--- src/rtl/aes_subbytes_serial_if.sv ---
// Handshake bundle for the serial SubBytes engine.
// Carries the input-state channel and the output-state channel.
interface aes_subbytes_serial_if #(
    parameter int N_BYTES = 16
);
    logic                   in_valid;
    logic                   in_ready;
    logic                   in_encrypt;
    logic [8*N_BYTES-1:0]   in_state;
    logic                   out_valid;
    logic                   out_ready;
    logic [8*N_BYTES-1:0]   out_state;

    modport master (
        output in_valid, in_encrypt, in_state, out_ready,
        input  in_ready, out_valid, out_state
    );

    modport slave (
        input  in_valid, in_encrypt, in_state, out_ready,
        output in_ready, out_valid, out_state
    );
endinterface

--- src/rtl/aes_subbytes_serial.sv ---
// Serial AES SubBytes: streams one state byte per cycle through a single
// external S-box and reassembles the substituted bytes into an output state.
module aes_subbytes_serial #(
    parameter int N_BYTES      = 16,
    parameter int SBOX_LATENCY = 0
) (
    input  logic                 clk,
    input  logic                 rst,
    aes_subbytes_serial_if.slave bus,
    output logic                 sbox_encrypt,
    output logic [7:0]           sbox_byte_in,
    input  logic [7:0]           sbox_byte_out
);
    localparam int IDX_W = (N_BYTES > 1) ? $clog2(N_BYTES) : 1;
    localparam int CNT_W = (SBOX_LATENCY > 1) ? $clog2(SBOX_LATENCY) : 1;
    localparam logic [IDX_W-1:0] IDX_LAST   = IDX_W'(N_BYTES - 1);
    localparam logic [CNT_W-1:0] DRAIN_LAST = CNT_W'((SBOX_LATENCY > 0) ? SBOX_LATENCY - 1 : 0);

    typedef enum logic [1:0] {IDLE, ISSUE, DRAIN, DONE} state_t;

    state_t                     state_reg, state_next;
    logic [IDX_W-1:0]           idx_reg, idx_next;
    logic [CNT_W-1:0]           drain_reg, drain_next;
    logic                       enc_reg;
    logic [N_BYTES-1:0][7:0]    src_reg;
    logic [N_BYTES-1:0][7:0]    result_reg;

    logic                       accept;
    logic                       issue;
    logic                       in_ready_w;
    logic                       out_valid_w;
    logic [7:0]                 byte_in_w;
    logic                       cap_valid;
    logic [IDX_W-1:0]           cap_idx;

    // Byte 0 sits in the most significant position, hence the reversed index.
    always_comb begin
        state_next  = state_reg;
        idx_next    = idx_reg;
        drain_next  = drain_reg;
        accept      = 1'b0;
        issue       = 1'b0;
        in_ready_w  = 1'b0;
        out_valid_w = 1'b0;
        byte_in_w   = 8'h00;
        case (state_reg)
            IDLE: begin
                in_ready_w = 1'b1;
                if (bus.in_valid) begin
                    accept     = 1'b1;
                    idx_next   = '0;
                    state_next = ISSUE;
                end
            end
            ISSUE: begin
                issue     = 1'b1;
                byte_in_w = src_reg[IDX_LAST - idx_reg];
                if (idx_reg == IDX_LAST) begin
                    idx_next   = '0;
                    drain_next = '0;
                    state_next = (SBOX_LATENCY > 0) ? DRAIN : DONE;
                end else begin
                    idx_next = idx_reg + 1'b1;
                end
            end
            DRAIN: begin
                if (drain_reg == DRAIN_LAST) begin
                    state_next = DONE;
                end else begin
                    drain_next = drain_reg + 1'b1;
                end
            end
            DONE: begin
                out_valid_w = 1'b1;
                if (bus.out_ready) begin
                    state_next = IDLE;
                end
            end
            default: state_next = IDLE;
        endcase
    end

    always_ff @(posedge clk) begin
        if (rst) begin
            state_reg <= IDLE;
            idx_reg   <= '0;
            drain_reg <= '0;
            enc_reg   <= 1'b1;
        end else begin
            state_reg <= state_next;
            idx_reg   <= idx_next;
            drain_reg <= drain_next;
            if (accept) begin
                enc_reg <= bus.in_encrypt;
            end
        end
    end

    always_ff @(posedge clk) begin
        if (accept) begin
            src_reg <= bus.in_state;
        end
    end

    // Capture follows the issue stream delayed by the S-box latency, so it
    // completes on its own regardless of which state the FSM is in.
    generate
        if (SBOX_LATENCY == 0) begin : g_comb_capture
            assign cap_valid = issue;
            assign cap_idx   = idx_reg;
        end else begin : g_pipe_capture
            logic [SBOX_LATENCY-1:0]            pipe_valid_reg;
            logic [SBOX_LATENCY-1:0][IDX_W-1:0] pipe_idx_reg;

            always_ff @(posedge clk) begin
                if (rst) begin
                    pipe_valid_reg <= '0;
                    pipe_idx_reg   <= '0;
                end else begin
                    pipe_valid_reg[0] <= issue;
                    pipe_idx_reg[0]   <= idx_reg;
                    for (int k = 1; k < SBOX_LATENCY; k++) begin
                        pipe_valid_reg[k] <= pipe_valid_reg[k-1];
                        pipe_idx_reg[k]   <= pipe_idx_reg[k-1];
                    end
                end
            end

            assign cap_valid = pipe_valid_reg[SBOX_LATENCY-1];
            assign cap_idx   = pipe_idx_reg[SBOX_LATENCY-1];
        end
    endgenerate

    always_ff @(posedge clk) begin
        if (rst) begin
            result_reg <= '0;
        end else if (cap_valid) begin
            result_reg[IDX_LAST - cap_idx] <= sbox_byte_out;
        end
    end

    assign bus.in_ready  = in_ready_w;
    assign bus.out_valid = out_valid_w;
    assign bus.out_state = result_reg;
    assign sbox_byte_in  = byte_in_w;
    assign sbox_encrypt  = enc_reg;
endmodule
--- src/flat_wrapper.sv ---
// flat-port wrapper written by rule: the top's interface ports become plain ports
module aes_subbytes_serial_flat 
#(
    parameter int N_BYTES      = 16,
    parameter int SBOX_LATENCY = 0
)
  (clk, rst, sbox_encrypt, sbox_byte_in, sbox_byte_out, bus_in_valid, bus_in_encrypt, bus_in_state, bus_out_ready, bus_in_ready, bus_out_valid, bus_out_state);
  aes_subbytes_serial_if #(.N_BYTES(N_BYTES)) bus_i ();
  input  logic clk;
  input  logic rst;
  output logic sbox_encrypt;
  output logic [7:0] sbox_byte_in;
  input  logic [7:0] sbox_byte_out;
  input wire logic [$bits(bus_i.in_valid)-1:0] bus_in_valid;
  input wire logic [$bits(bus_i.in_encrypt)-1:0] bus_in_encrypt;
  input wire logic [$bits(bus_i.in_state)-1:0] bus_in_state;
  input wire logic [$bits(bus_i.out_ready)-1:0] bus_out_ready;
  output wire logic [$bits(bus_i.in_ready)-1:0] bus_in_ready;
  output wire logic [$bits(bus_i.out_valid)-1:0] bus_out_valid;
  output wire logic [$bits(bus_i.out_state)-1:0] bus_out_state;
  assign bus_i.in_valid = bus_in_valid;
  assign bus_i.in_encrypt = bus_in_encrypt;
  assign bus_i.in_state = bus_in_state;
  assign bus_i.out_ready = bus_out_ready;
  assign bus_in_ready = bus_i.in_ready;
  assign bus_out_valid = bus_i.out_valid;
  assign bus_out_state = bus_i.out_state;
  aes_subbytes_serial #(.N_BYTES(N_BYTES), .SBOX_LATENCY(SBOX_LATENCY)) u_core (.clk(clk), .rst(rst), .bus(bus_i), .sbox_encrypt(sbox_encrypt), .sbox_byte_in(sbox_byte_in), .sbox_byte_out(sbox_byte_out));
endmodule
--- config.mk ---
export PLATFORM = asap7
export DESIGN_NAME = aes_subbytes_serial_flat
export DESIGN_NICKNAME = d
export VERILOG_FILES = /design/src/rtl/aes_subbytes_serial_if.sv /design/src/rtl/aes_subbytes_serial.sv /design/src/flat_wrapper.sv
export SDC_FILE = /design/constraint.sdc
export NUM_CORES = 1
export LEC_CHECK = 0
export BUFFER_PORTS_ARGS = -buffer_cell BUFx4_ASAP7_75t_R
export CAP_MARGIN = 20
export CORE_MARGIN = 1.2
export CORE_UTILIZATION = 51
export CORNER = TC
export CTS_BUF_LIST = BUFx8_ASAP7_75t_R
export CTS_CLUSTER_DIAMETER = 15
export CTS_CLUSTER_SIZE = 10
export DETAILED_ROUTE_END_ITERATION = 6
export GPL_ROUTABILITY_DRIVEN = 0
export PLACE_DENSITY_LB_ADDON = 0.08
export SLEW_MARGIN = 20
export SYNTH_ARGS = -nofsm -noshare
export SYNTH_HDL_FRONTEND = slang
export SYNTH_SLANG_ARGS = --single-unit
--- constraint.sdc ---
# times in ps, capacitances in fF
create_clock -name clk -period 220 [get_ports clk]
set_input_delay 22 -clock clk [delete_from_list [all_inputs] [get_ports clk]]
set_output_delay 22 -clock clk [all_outputs]
set_load 5 [all_outputs]
--- asap7_excerpts/config.mk ---
# Some lines of asap7/config.mk
# A value set with ?= is a default, which the design's own settings replace.
export DONT_USE_CELLS          = *x1p*_ASAP7* *xp*_ASAP7*
export DONT_USE_CELLS          += SDF* ICG*
export IO_PLACER_H             ?= M4
export IO_PLACER_V             ?= M5
export PLACE_DENSITY ?= 0.60
export MIN_ROUTING_LAYER       ?= M2
export MIN_CLK_ROUTING_LAYER   ?= M4
export MAX_ROUTING_LAYER       ?= M7
--- asap7_excerpts/tech.lef ---
# Some lines of asap7/lef/asap7_tech_1x_201209.lef
LAYER M1
  TYPE ROUTING ;
  DIRECTION VERTICAL ;
  PITCH 0.036 ;
  WIDTH 0.018 ;
END M1
LAYER M2
  TYPE ROUTING ;
  DIRECTION HORIZONTAL ;
  WIDTH 0.018 ;
  PITCH 0.045 0.036 ;
END M2
LAYER M3
  TYPE ROUTING ;
  DIRECTION VERTICAL ;
  PITCH 0.036 ;
  WIDTH 0.018 ;
END M3
LAYER M4
  TYPE ROUTING ;
  DIRECTION HORIZONTAL ;
  PITCH 0.048 ;
  WIDTH 0.024 ;
END M4
LAYER M5
  TYPE ROUTING ;
  DIRECTION VERTICAL ;
  PITCH 0.048 ;
  WIDTH 0.024 ;
END M5
LAYER M6
  TYPE ROUTING ;
  DIRECTION HORIZONTAL ;
  PITCH 0.064 ;
  WIDTH 0.032 ;
END M6
LAYER M7
  TYPE ROUTING ;
  DIRECTION VERTICAL ;
  PITCH 0.064 ;
  WIDTH 0.032 ;
  TYPE ROUTING ;
  DIRECTION VERTICAL ;
END M7
# Some lines of asap7/lef/asap7sc7p5t_28_R_1x_220121a.lef
SITE asap7sc7p5t
  CLASS CORE ;
  SIZE 0.054 BY 0.270 ;
END asap7sc7p5t
--- asap7_excerpts/setRC.tcl ---
# Some lines of asap7/setRC.tcl
# kohm/um and fF/um, for estimates until the routed wires are extracted.
set_layer_rc -layer M2 -resistance 4.62311E-02 -capacitance 1.84542E-01
set_layer_rc -layer M3 -resistance 3.63251E-02 -capacitance 1.53955E-01
set_layer_rc -layer M4 -resistance 2.03083E-02 -capacitance 1.89434E-01
set_layer_rc -layer M5 -resistance 1.93005E-02 -capacitance 1.71593E-01
set_layer_rc -layer M6 -resistance 1.18619E-02 -capacitance 1.76146E-01
set_layer_rc -layer M7 -resistance 1.25311E-02 -capacitance 1.47030E-01
set_wire_rc -signal -resistance 3.23151E-02 -capacitance 1.73323E-01
set_wire_rc -clock -resistance 5.13971E-02 -capacitance 1.44549E-01
--- asap7_excerpts/cells.lib ---
/* Parts of the Liberty data used for synthesis and timing (excerpt, values as in the source). It
   holds, for a selection of cell families, the type with the most total area after synthesis (run
   1). It also covers part of the worst setup path after synthesis (run 1). Delay tables are given
   for some arcs of that path, cut to the rows and columns near its slews and loads. Where several
   tables fit an arc's edges, the slowest sets its delay; tables that set no delay on this path are
   left out. Further tables are examples, with their first few index points only. All files have the
   units and conditions of the first. Everything else is left out. */
/* asap7/lib/NLDM/asap7sc7p5t_AO_RVT_TT_nldm_211120.lib.gz */
library (asap7sc7p5t_AO_RVT_TT_nldm_211120) {
  delay_model : table_lookup;
  capacitive_load_unit (1,ff);
  leakage_power_unit : "1pW";
  time_unit : "1ps";
  voltage_unit : "1V";
  nom_temperature : 25;
  nom_voltage : 0.7;
  operating_conditions (PVT_0P7V_25C) {
    process : 1;
    temperature : 25;
    voltage : 0.7;
  }
  lu_table_template (delay_template_7x7_x1) {
    variable_1 : input_net_transition;
    variable_2 : total_output_net_capacitance;
  }
  cell (AO21x1_ASAP7_75t_R) {
    area : 0.08748;
    leakage_power () {
      value : 121.333;
    }
    pin (Y) {
      direction : output;
      function : "(A1 * A2) + (B)";
    }
    pin (A1) {
      direction : input;
      capacitance : 0.556025;
    }
    pin (A2) {
      direction : input;
      capacitance : 0.57002;
    }
    pin (B) {
      direction : input;
      capacitance : 0.570737;
    }
  }
  cell (AO222x2_ASAP7_75t_R) {
    area : 0.17496;
    pin (Y) {
      direction : output;
      function : "(A1 * A2) + (B1 * B2) + (C1 * C2)";
      timing () {
        related_pin : "C1";
        timing_sense : positive_unate;
        timing_type : combinational;
        when : "(A1 * !A2 * B1 * !B2 * C2)";
        cell_fall (delay_template_7x7_x1) {
          index_1 ("5, 10, 20");
          index_2 ("2.88, 5.76");
          values ( \
            "44.2046, 51.1483", \
            "45.2972, 52.2384", \
            "47.8079, 54.7356" \
          );
        }
      }
    }
    pin (A1) {
      direction : input;
      capacitance : 0.547959;
    }
    pin (A2) {
      direction : input;
      capacitance : 0.514666;
    }
    pin (B1) {
      direction : input;
      capacitance : 0.544398;
    }
    pin (B2) {
      direction : input;
      capacitance : 0.499046;
    }
    pin (C1) {
      direction : input;
      capacitance : 0.589144;
    }
    pin (C2) {
      direction : input;
      capacitance : 0.545787;
    }
  }
}
/* asap7/lib/NLDM/asap7sc7p5t_OA_RVT_TT_nldm_211120.lib.gz */
library (asap7sc7p5t_OA_RVT_TT_nldm_211120) {
  lu_table_template (delay_template_7x7_x1) {
    variable_1 : input_net_transition;
    variable_2 : total_output_net_capacitance;
  }
  power_lut_template (power_template_7x7_x1) {
    variable_1 : input_transition_time;
    variable_2 : total_output_net_capacitance;
  }
  cell (OA211x2_ASAP7_75t_R) {
    area : 0.11664;
    leakage_power () {
      value : 158.446;
    }
    pin (Y) {
      direction : output;
      function : "(A1 * B * C) + (A2 * B * C)";
      timing () {
        related_pin : "B";
        timing_sense : positive_unate;
        timing_type : combinational;
        when : "(A1 * A2 * C)";
        cell_fall (delay_template_7x7_x1) {
          index_1 ("10, 20, 40");
          index_2 ("1.44, 2.88");
          values ( \
            "36.8354, 40.8781", \
            "40.1358, 44.159", \
            "47.7278, 51.6978" \
          );
        }
      }
      internal_power () {
        related_pin : "C";
        when : "(!A1 * A2 * B)";
        rise_power (power_template_7x7_x1) {
          index_1 ("5, 10, 20");
          index_2 ("1.44, 2.88, 5.76");
          values ( \
            "0.182451, 0.188444, 0.196101", \
            "0.18054, 0.186668, 0.194851", \
            "0.179179, 0.184837, 0.192528" \
          );
        }
      }
    }
    pin (A1) {
      direction : input;
      capacitance : 0.488092;
    }
    pin (A2) {
      direction : input;
      capacitance : 0.516908;
    }
    pin (B) {
      direction : input;
      capacitance : 0.393812;
    }
    pin (C) {
      direction : input;
      capacitance : 0.404454;
    }
  }
}
/* asap7/lib/NLDM/asap7sc7p5t_SEQ_RVT_TT_nldm_220123.lib */
library (asap7sc7p5t_SEQ_RVT_TT_nldm_220123) {
  lu_table_template (delay_template_7x7) {
    variable_1 : input_net_transition;
    variable_2 : total_output_net_capacitance;
  }
  power_lut_template (passive_power_template_7x1) {
    variable_1 : input_transition_time;
  }
  cell (DFFHQNx1_ASAP7_75t_R) {
    area : 0.2916;
    leakage_power () {
      value : 229.737;
    }
    pin (QN) {
      direction : output;
      function : "IQN";
      timing () {
        related_pin : "CLK";
        timing_sense : non_unate;
        timing_type : rising_edge;
        cell_rise (delay_template_7x7) {
          index_1 ("5, 10");
          index_2 ("1.44, 2.88");
          values ( \
            "51.7585, 59.6949", \
            "53.4897, 61.4278" \
          );
        }
      }
    }
    pin (CLK) {
      direction : input;
      capacitance : 0.474736;
      internal_power () {
        when : "(!D * !QN)";
        fall_power (passive_power_template_7x1) {
          index_1 ("5, 10, 20");
          values ( \
            "0.573837, 0.570405, 0.564506" \
          );
        }
      }
    }
    pin (D) {
      direction : input;
      capacitance : 0.558822;
    }
    ff (IQN,IQNN) {
      clocked_on : "CLK";
      next_state : "!D";
    }
  }
}
/* asap7/lib/NLDM/asap7sc7p5t_SIMPLE_RVT_TT_nldm_211120.lib.gz */
library (asap7sc7p5t_SIMPLE_RVT_TT_nldm_211120) {
  lu_table_template (delay_template_7x7_x1) {
    variable_1 : input_net_transition;
    variable_2 : total_output_net_capacitance;
  }
  cell (NOR2x1_ASAP7_75t_R) {
    area : 0.08748;
    pin (Y) {
      direction : output;
      function : "(!A * !B)";
      timing () {
        related_pin : "A";
        timing_sense : negative_unate;
        timing_type : combinational;
        cell_fall (delay_template_7x7_x1) {
          index_1 ("20, 40");
          index_2 ("1.44, 2.88, 5.76");
          values ( \
            "16.4268, 21.2972, 30.6636", \
            "21.9899, 28.065, 37.7846" \
          );
        }
      }
    }
    pin (A) {
      direction : input;
      capacitance : 1.00136;
    }
    pin (B) {
      direction : input;
      capacitance : 1.01718;
    }
  }
  cell (OR4x1_ASAP7_75t_R) {
    area : 0.10206;
    pin (Y) {
      direction : output;
      function : "(A) + (B) + (C) + (D)";
      timing () {
        related_pin : "D";
        timing_sense : positive_unate;
        timing_type : combinational;
        cell_fall (delay_template_7x7_x1) {
          index_1 ("10, 20");
          index_2 ("0.72, 1.44, 2.88");
          values ( \
            "37.6846, 41.7428, 48.3407", \
            "39.549, 43.6281, 50.2253" \
          );
        }
      }
    }
    pin (A) {
      direction : input;
      capacitance : 0.596175;
    }
    pin (B) {
      direction : input;
      capacitance : 0.551855;
    }
    pin (C) {
      direction : input;
      capacitance : 0.547777;
    }
    pin (D) {
      direction : input;
      capacitance : 0.567232;
    }
  }
}
-- Use of the excerpt's cells after synthesis (run 1)
- instances and area (library cell ; count ; total area (um^2)):
    DFFHQNx1 ; 263 ; 76.691
    OA211x2 ; 176 ; 20.529
    AO21x1 ; 211 ; 18.458
    NOR2x1 ; 87 ; 7.611
    AO222x2 ; 8 ; 1.400
    OR4x1 ; 9 ; 0.919
    types not in the excerpt (20) ; 528 ; 39.366
    all cells ; 1282 ; 164.973

-- Worst setup path after synthesis (run 1), arc by arc
Ideal clock, no wire load.
- kind: flip-flop to output port
- clock arrival at the launching flip-flop: 0.0 ps
- arcs (library cell ; arc ; transitions ; input slew (ps) ; load capacitance (fF) ; cell delay (ps) ; output arrival (ps)):
    DFFHQNx1 ; CLK to QN ; rise to rise ; 0.0 ; 2.25 ; 54.5 ; 54.5
    BUFx2 ; A to Y ; rise to rise ; 31.7 ; 5.73 ; 34.8 ; 89.2
    NOR2x1 ; A to Y ; rise to fall ; 29.1 ; 3.10 ; 25.1 ; 114.4
    OA211x2 ; B to Y ; fall to fall ; 29.5 ; 0.57 ; 41.3 ; 155.7
    OR4x1 ; D to Y ; fall to fall ; 12.6 ; 0.59 ; 37.4 ; 193.1
    AO222x2 ; C1 to Y ; fall to fall ; 13.1 ; 5.00 ; 51.2 ; 244.3
- data arrival time: 244.3 ps
- required time: 198.0 ps
- slack: -46.3 ps

==> results of run 1 <==
==> critical path, stage by stage, from the launching register on <==
cell and delay [ps]:
DFFHQNx3 82, BUFx12f 29, BUFx12f 21, NAND2x1 9, OA211x2 36, OR4x1 38
AO222x2 47, BUFx6f 22
==> cell families after synthesis <==
group / after synthesis / synth area share (%)
compound gates: 419 / 26.2
buf+inv: 286 / 10.5
flops: 263 / 46.5
simple gates: 314 / 16.8
==> power groups by stage <==
stage          Combinational [mW]  Sequential [mW]  Clock [mW]
2_1_floorplan               0.396             1.67           0
3_3_place_gp                0.575             1.67           0
3_5_place_dp                0.577             1.67           0
4_1_cts                     0.694             1.63       0.962
5_1_grt                     0.737             1.63        1.01
6_report                    0.710             1.63       0.958
==> per-layer routing <==
layer / global-route usage (%) / vias up / wire length (µm)
M7: 0 / - / 0
M6: 0 / 0 / 0
M5: 2.69 / 2 / 167
M4: 3.35 / 175 / 445
M3: 27.5 / 880 / 2260
M2: 27.3 / 7549 / 1560
M1: - / 5580 / -
==> path summary, 6_finish.rpt <==
path                               to  slack (ps)  cells past startpoint
max                   sbox_byte_in[5]        -178                      7
min reg2reg       u_core.src_reg[106]          65                      2
max reg2reg  u_core.bus.out_state[85]        -110                      8
min               u_core.state_reg[1]           4                      5
==> layout make-up <==
type                            instances  area (µm²)
Fill cell                            1453        84.0
Inverter                              185        8.30
Timing Repair Buffer                  743        68.0
Multi-Input combinational cell        733        72.7
Timing Repair inverter                  1      0.0875
Sequential cell                       263        76.7
Clock inverter                         12       0.642
Clock buffer                           30        5.25
Tap cell                              132        3.85
==> through the flow <==
| stage | hold WS [ps] | power [mW] | utilization, % | setup WS (ps) |
|---|---|---|---|---|
| floorplan | 16.7 | 2.06 | - | -42.7 |
| global placement | 44.5 | 2.25 | 63.0 | -92.0 |
| detailed placement | 45.0 | 2.25 | 63.0 | -96.1 |
| CTS | -0.338 | 3.29 | 73.5 | -178 |
| global route | 1.73 | 3.38 | 73.7 | -186 |
| finish | 4.24 | 3.30 | 73.7 | -178 |
==> what timing repair did <==
item / 4_1_cts / 5_1_grt
cloned: 3 / 1
setup buffers: 2 / 0
endpoints found under the setup margin: 263 / 276
hold endpoints to repair: 263 / 2
gates resized for setup: 46 / 6
pin swaps: 43 / 25
hold buffers: 350 / 2
==> synth_stat cells <==
cell,number
OR5x1,3
AO221x1,1
OR2x2,4
BUFx6f,14
BUFx2,60
BUFx3,23
INVx3,1
AO222x2,8
BUFx4f,2
INVx1,183
OA21x2,5
OAI22x1,1
AOI21x1,17
AND4x1,1
INVx4,1
DFFHQNx1,263
OA211x2,176
AO21x1,211
AND2x2,75
NAND2x2,1
AND3x1,7
NAND2x1,123
NOR2x1,87
OR4x1,9
BUFx12f,2
OR3x1,4
==> out/qor.tcl, run 1 <==
set qor(ys_ff_latch) 263
set qor(routed_wl_um) 4430
set qor(max_fo_critical_path) 8
set qor(finalHoldViolations) 0
set qor(sw_frac_of_total_pct) 25.5
set qor(drt.antenna.violating_nets) 0
set qor(timing.max_slew.rel_slack_pct) 75.6
set qor(maxCapViolations) 0
set qor(die_w_um) 20.4
set qor(insertedDiodeCount) 0
set qor(maxSlewViolCount) 0
set qor(run_status) {complete, but fails checks}
set qor(dp_hpwl_um) 2780
set qor(cts.sink_count) 263
set qor(crit-reg2reg-launch) {u_core.cap_idx[1]}
set qor(worst_slack_ps) -178
set qor(rows) 66
set qor(post-synth-top-area-fraction_pct) 46.5
set qor(initial_utilization_pct) 51.6
set qor(irDropWorstVdd_v) 0.00461
set qor(insertion_delay_ps) 85
set qor(p_leak_nw) 247
set qor(worst_setup_hold_path_clk_slew_ps) 16
set qor(drive_gt1_share_pct) 54.4
set qor(grt_setup_unrepaired) {true}
set qor(clock_tree.buffer_depth) 3
set qor(floorplan.die_area_um2) 416
set qor(synth-seq-area-share_pct) 46.5
set qor(synth-warning-count) 1
set qor(max_slew.worst_pin.slew_ps) 78.2
set qor(final_net_count) 2098
set qor(mostFrequentLayoutCell) {BUFx2}
set qor(post_dp_cell_area_um2) 201
set qor(ctsHtreeMaxLevel) 1
set qor(critPathLaunchType) {register}
set qor(port_buffers) 279
set qor(cellInternalPower_mw) 2.46
set qor(clockRootBuffer) {BUFx8}
set qor(flow.area_growth_from_synthesis_pct) 42.7
set qor(avgRoutedWirePerCell_um) 2.11
set qor(placed_cells_incl_taps) 1699
set qor(postSynthAreaPerCell_um2) 0.129
set qor(yosys_cell_types) 26
set qor(maximum_number_of_pins_on_one_net_before_global_route_repair) 55
set qor(fin_worst_skew_ps) 5.27
set qor(worst_ep_required_time_ps) 198
set qor(placeableCoreArea_um2) 319
set qor(synth_cells) 1282
set qor(grt_remaining_overflow) 0
set qor(power_switching_mw) 0.841
set qor(tritoncts) {built}
set qor(first_iter_violations) 458
set qor(finalSetupTns_ps) -14878
set qor(comb_power_share_pct) 21.5
set qor(layout_worst_path_cycle_share_pct) 181
set qor(worst_setup_path_start) {u_core.cap_idx[1]}
set qor(summed_instance_area_of_the_synthesized_netlist_um2) 165
set qor(grt.total_usage_pct) 12.6
set qor(post-synth-top-area-cell) {DFFHQNx1}
set qor(cellPowerDensity_mw_per_mm2) 14000
set qor(routed-via-count) 14200
set qor(mostFrequentLayoutCells) {BUFx2, BUFx4, DFFHQNx1}
set qor(synthTopCellsByArea) {DFFHQNx1, OA211x2, AO21x1}
set qor(critical_path.endpoint_type) {output port}
set qor(hp-class) {input pin to register}
set qor(detailedRoute.firstPassIterationCount) 4
set qor(fmax_mhz) 2510
set qor(synth_nets) 1423
set qor(p_seq_share_pct) 49.5
set qor(hold_path.startpoint) {bus_out_ready}
set qor(violations) {setup timing}
set qor(final_cell_area_um2) 235
set qor(worst_ep_arrival_ps) 376
set qor(clkPwrFrac_pct) 29.0
set qor(drt-vias-per-instance) 6.76
set qor(ios) 280
set qor(setup_viol) 263
set qor(detail_route.drc_violations) 0
set qor(grt_pass1_vias) 13300
set qor(clock_buffer_count_from_cts) 30
set qor(grt_pass1_wl_um) 6780
set qor(final_cells) 2099
set qor(die_h_um) 20.4
set qor(timing_worst_setup_path_type) {register to output port}
set qor(period_needed_ps) 398
No activity file was read; power rests on OpenSTA's default activity.
==> inputs of run 2 (changes only) <==
- SETUP_SLACK_MARGIN: not set -> 30.0
==> run 2 against run 1 <==
Effect of this change: the run still ends with setup timing unresolved; clock-buffer cell count grew 1; clock power grew 2%; global-route usage grew 1.3 points; die area is the same; clock skew grew 0.50 ps; worst setup slack gained 5.3 ps; largest cell class is now multi-input gates; register-to-register slack gained 34 ps; critical path depth grew 1; fmax grew 1.3%; utilization grew 5.1 points; power grew 4.8%.
==> out/qor.tcl, run 2 (synthesized netlist as in run 1, its figures left out) <==
set qor(globalRoutem3Util_pct) 30.2
set qor(drt.antenna.violating_nets) 0
set qor(maxSlewViolCount) 0
set qor(ctsHtreeMaxLevel) 1
set qor(initial_utilization_pct) 51.6
set qor(floorplan.die_area_um2) 416
set qor(busiest_layer) {M3}
set qor(clock_tree.buffer_depth) 3
set qor(cp.depth) 8
set qor(power.total_mw) 3.46
set qor(worst_ep_required_time_ps) 198
set qor(gr-usage-m2_pct) 29.8
set qor(routedLengthm2_um) 1700
set qor(final_cells) 2172
set qor(p_leak_nw) 274
set qor(crit_path_max_incr_delay_ps) 70
set qor(violations) {setup timing}
set qor(fill_cells) 1363
set qor(final_net_count) 2170
set qor(placed_cells_incl_taps) 1739
set qor(setup_viol) 271
set qor(port_buffers) 279
set qor(gr-usage-m4_pct) 3.14
set qor(max_fo_critical_path) 10
set qor(dp_hpwl_um) 2950
set qor(tritoncts) {built}
set qor(worst_hold_slack_ps) 2.90
set qor(hp-class) {input pin to register}
set qor(timing.max_slew.rel_slack_pct) 78.1
set qor(worst_setup_hold_path_clk_slew_ps) 16
set qor(worst_ep_arrival_ps) 371
set qor(critPathLaunchType) {register}
set qor(grt_remaining_overflow) 0
set qor(avgRoutedWirePerCell_um) 2.36
set qor(worst_slack_ps) -173
set qor(grt_pass1_vias) 14000
set qor(mostFrequentLayoutCell) {BUFx2}
set qor(detail_route.drc_violations) 0
set qor(ios) 280
set qor(critical-path-slowest-cell) {DFFHQNx3}
set qor(grt.total_usage_pct) 13.8
set qor(cts.sink_count) 263
set qor(timing.hold.worst_path_depth) 4
set qor(cellPowerDensity_mw_per_mm2) 13700
set qor(die_w_um) 20.4
set qor(maximum_number_of_pins_on_one_net_before_global_route_repair) 52
set qor(flow.area_growth_from_synthesis_pct) 52.5
set qor(detailedRoute.firstPassIterationCount) 4
set qor(die_h_um) 20.4
set qor(first_iter_violations) 393
set qor(fin_worst_skew_ps) 5.78
set qor(routed_wl_um) 5120
set qor(layout_worst_path_cycle_share_pct) 179
set qor(grt_setup_unrepaired) {true}
set qor(layout.area.seq_um2) 76.7
set qor(m4_length_um) 557
set qor(cp_common_cell) {BUFx6f}
set qor(drt-vias-per-instance) 6.94
set qor(insertedDiodeCount) 0
set qor(r2r.worst_path.cells) 8
set qor(insertion_delay_ps) 85
set qor(maxCapViolations) 0
set qor(path_delay_family) {compound AO/OA/AOI/OAI gates}
set qor(period_needed_ps) 393
set qor(routed-via-count) 15100
set qor(clock_buffer_count_from_cts) 30
set qor(run_status) {complete, but fails checks}
set qor(rows) 66
set qor(critPathBufInv) 4
set qor(placeableCoreArea_um2) 319
set qor(grt_pass1_wl_um) 7410
set qor(fmax_mhz) 2540
set qor(crit_path_cell_trace) {BUFx6f, BUFx16f, BUFx12f, NAND2x1, OA211x2, AO21x1, AO222x2, BUFx6f}
set qor(irDropWorstVdd_v) 0.00551
set qor(finalHoldViolations) 0
set qor(multiInputGateArea_um2) 79.1
set qor(mostFrequentLayoutCells) {BUFx2, BUFx4, DFFHQNx1}
set qor(max_slew.worst_pin.slew_ps) 70.0
set qor(routed-wl-m3_um) 2640
set qor(clockRootBuffer) {BUFx8}
set qor(drive_gt1_share_pct) 59.2
set qor(critical_path.endpoint_type) {output port}
set qor(timing_worst_setup_path_type) {register to output port}
## run 2: what timing repair did
| item | 4_1_cts | 5_1_grt |
|---|---|---|
| setup endpoints to repair | 402 | 402 |
| cloned | 7 | 12 |
| gates resized for setup | 71 | 44 |
| hold buffers | 344 | 7 |
| pin swaps | 40 | 18 |
| setup buffers | 8 | 12 |
| endpoints found under the hold margin | 263 | 7 |
## run 2: report_power, final
group	internal (mW)	switching, mW	leakage (nW)
sequential	1.57	0.0774	59.2
combinational	0.491	0.350	207
clock	0.488	0.487	7.84
## run 2: worst min-delay path: stages
cell and delay (ps):
BUFx2 15, BUFx4 24, OR2x2 22, AO21x1 20
## run 2: path summary, 6_finish.rpt
| path | startpoint | to | slack [ps] |
|---|---|---|---|
| worst max register to register | u_core.cap_idx[1] | u_core.bus.out_state[86] | -76 |
| worst max-delay path | u_core.cap_idx[1] | sbox_byte_in[5] | -173 |
| worst min-delay path | bus_in_encrypt | u_core.sbox_encrypt | 3 |
| worst min register to register | u_core.src_reg[83] | u_core.src_reg[83] | 65 |
## run 2: cell type report
cell class | instances | share of cell area [%]
Multi-Input combinational cell | 734 | 31.4
Timing Repair Buffer | 813 | 30.7
Sequential cell | 263 | 30.5
Inverter | 185 | 3.30
Clock buffer | 31 | 2.16
Tap cell | 132 | 1.53
Clock inverter | 12 | 0.238
Timing Repair inverter | 2 | 0.104
## run 2: through the flow
step                util [%]  setup TNS [ps]  instance area [µm²]  setup slack (ps)
floorplan                  -           -2502                  179             -42.7
detailed placement      66.1          -12727                  211             -98.7
CTS                     77.2          -10889                  246              -167
finish                  78.8          -13631                  252              -173
global placement        66.1          -12403                  211             -99.1
global route            78.8          -14897                  252              -182
## run 2: metal layers
layer / vias up / part of all wire (%)
M1: 5726 / -
M3: 1145 / 52
M7: - / 0
M6: 0 / 0
M5: 0 / 4.3
M2: 7984 / 33
M4: 210 / 11
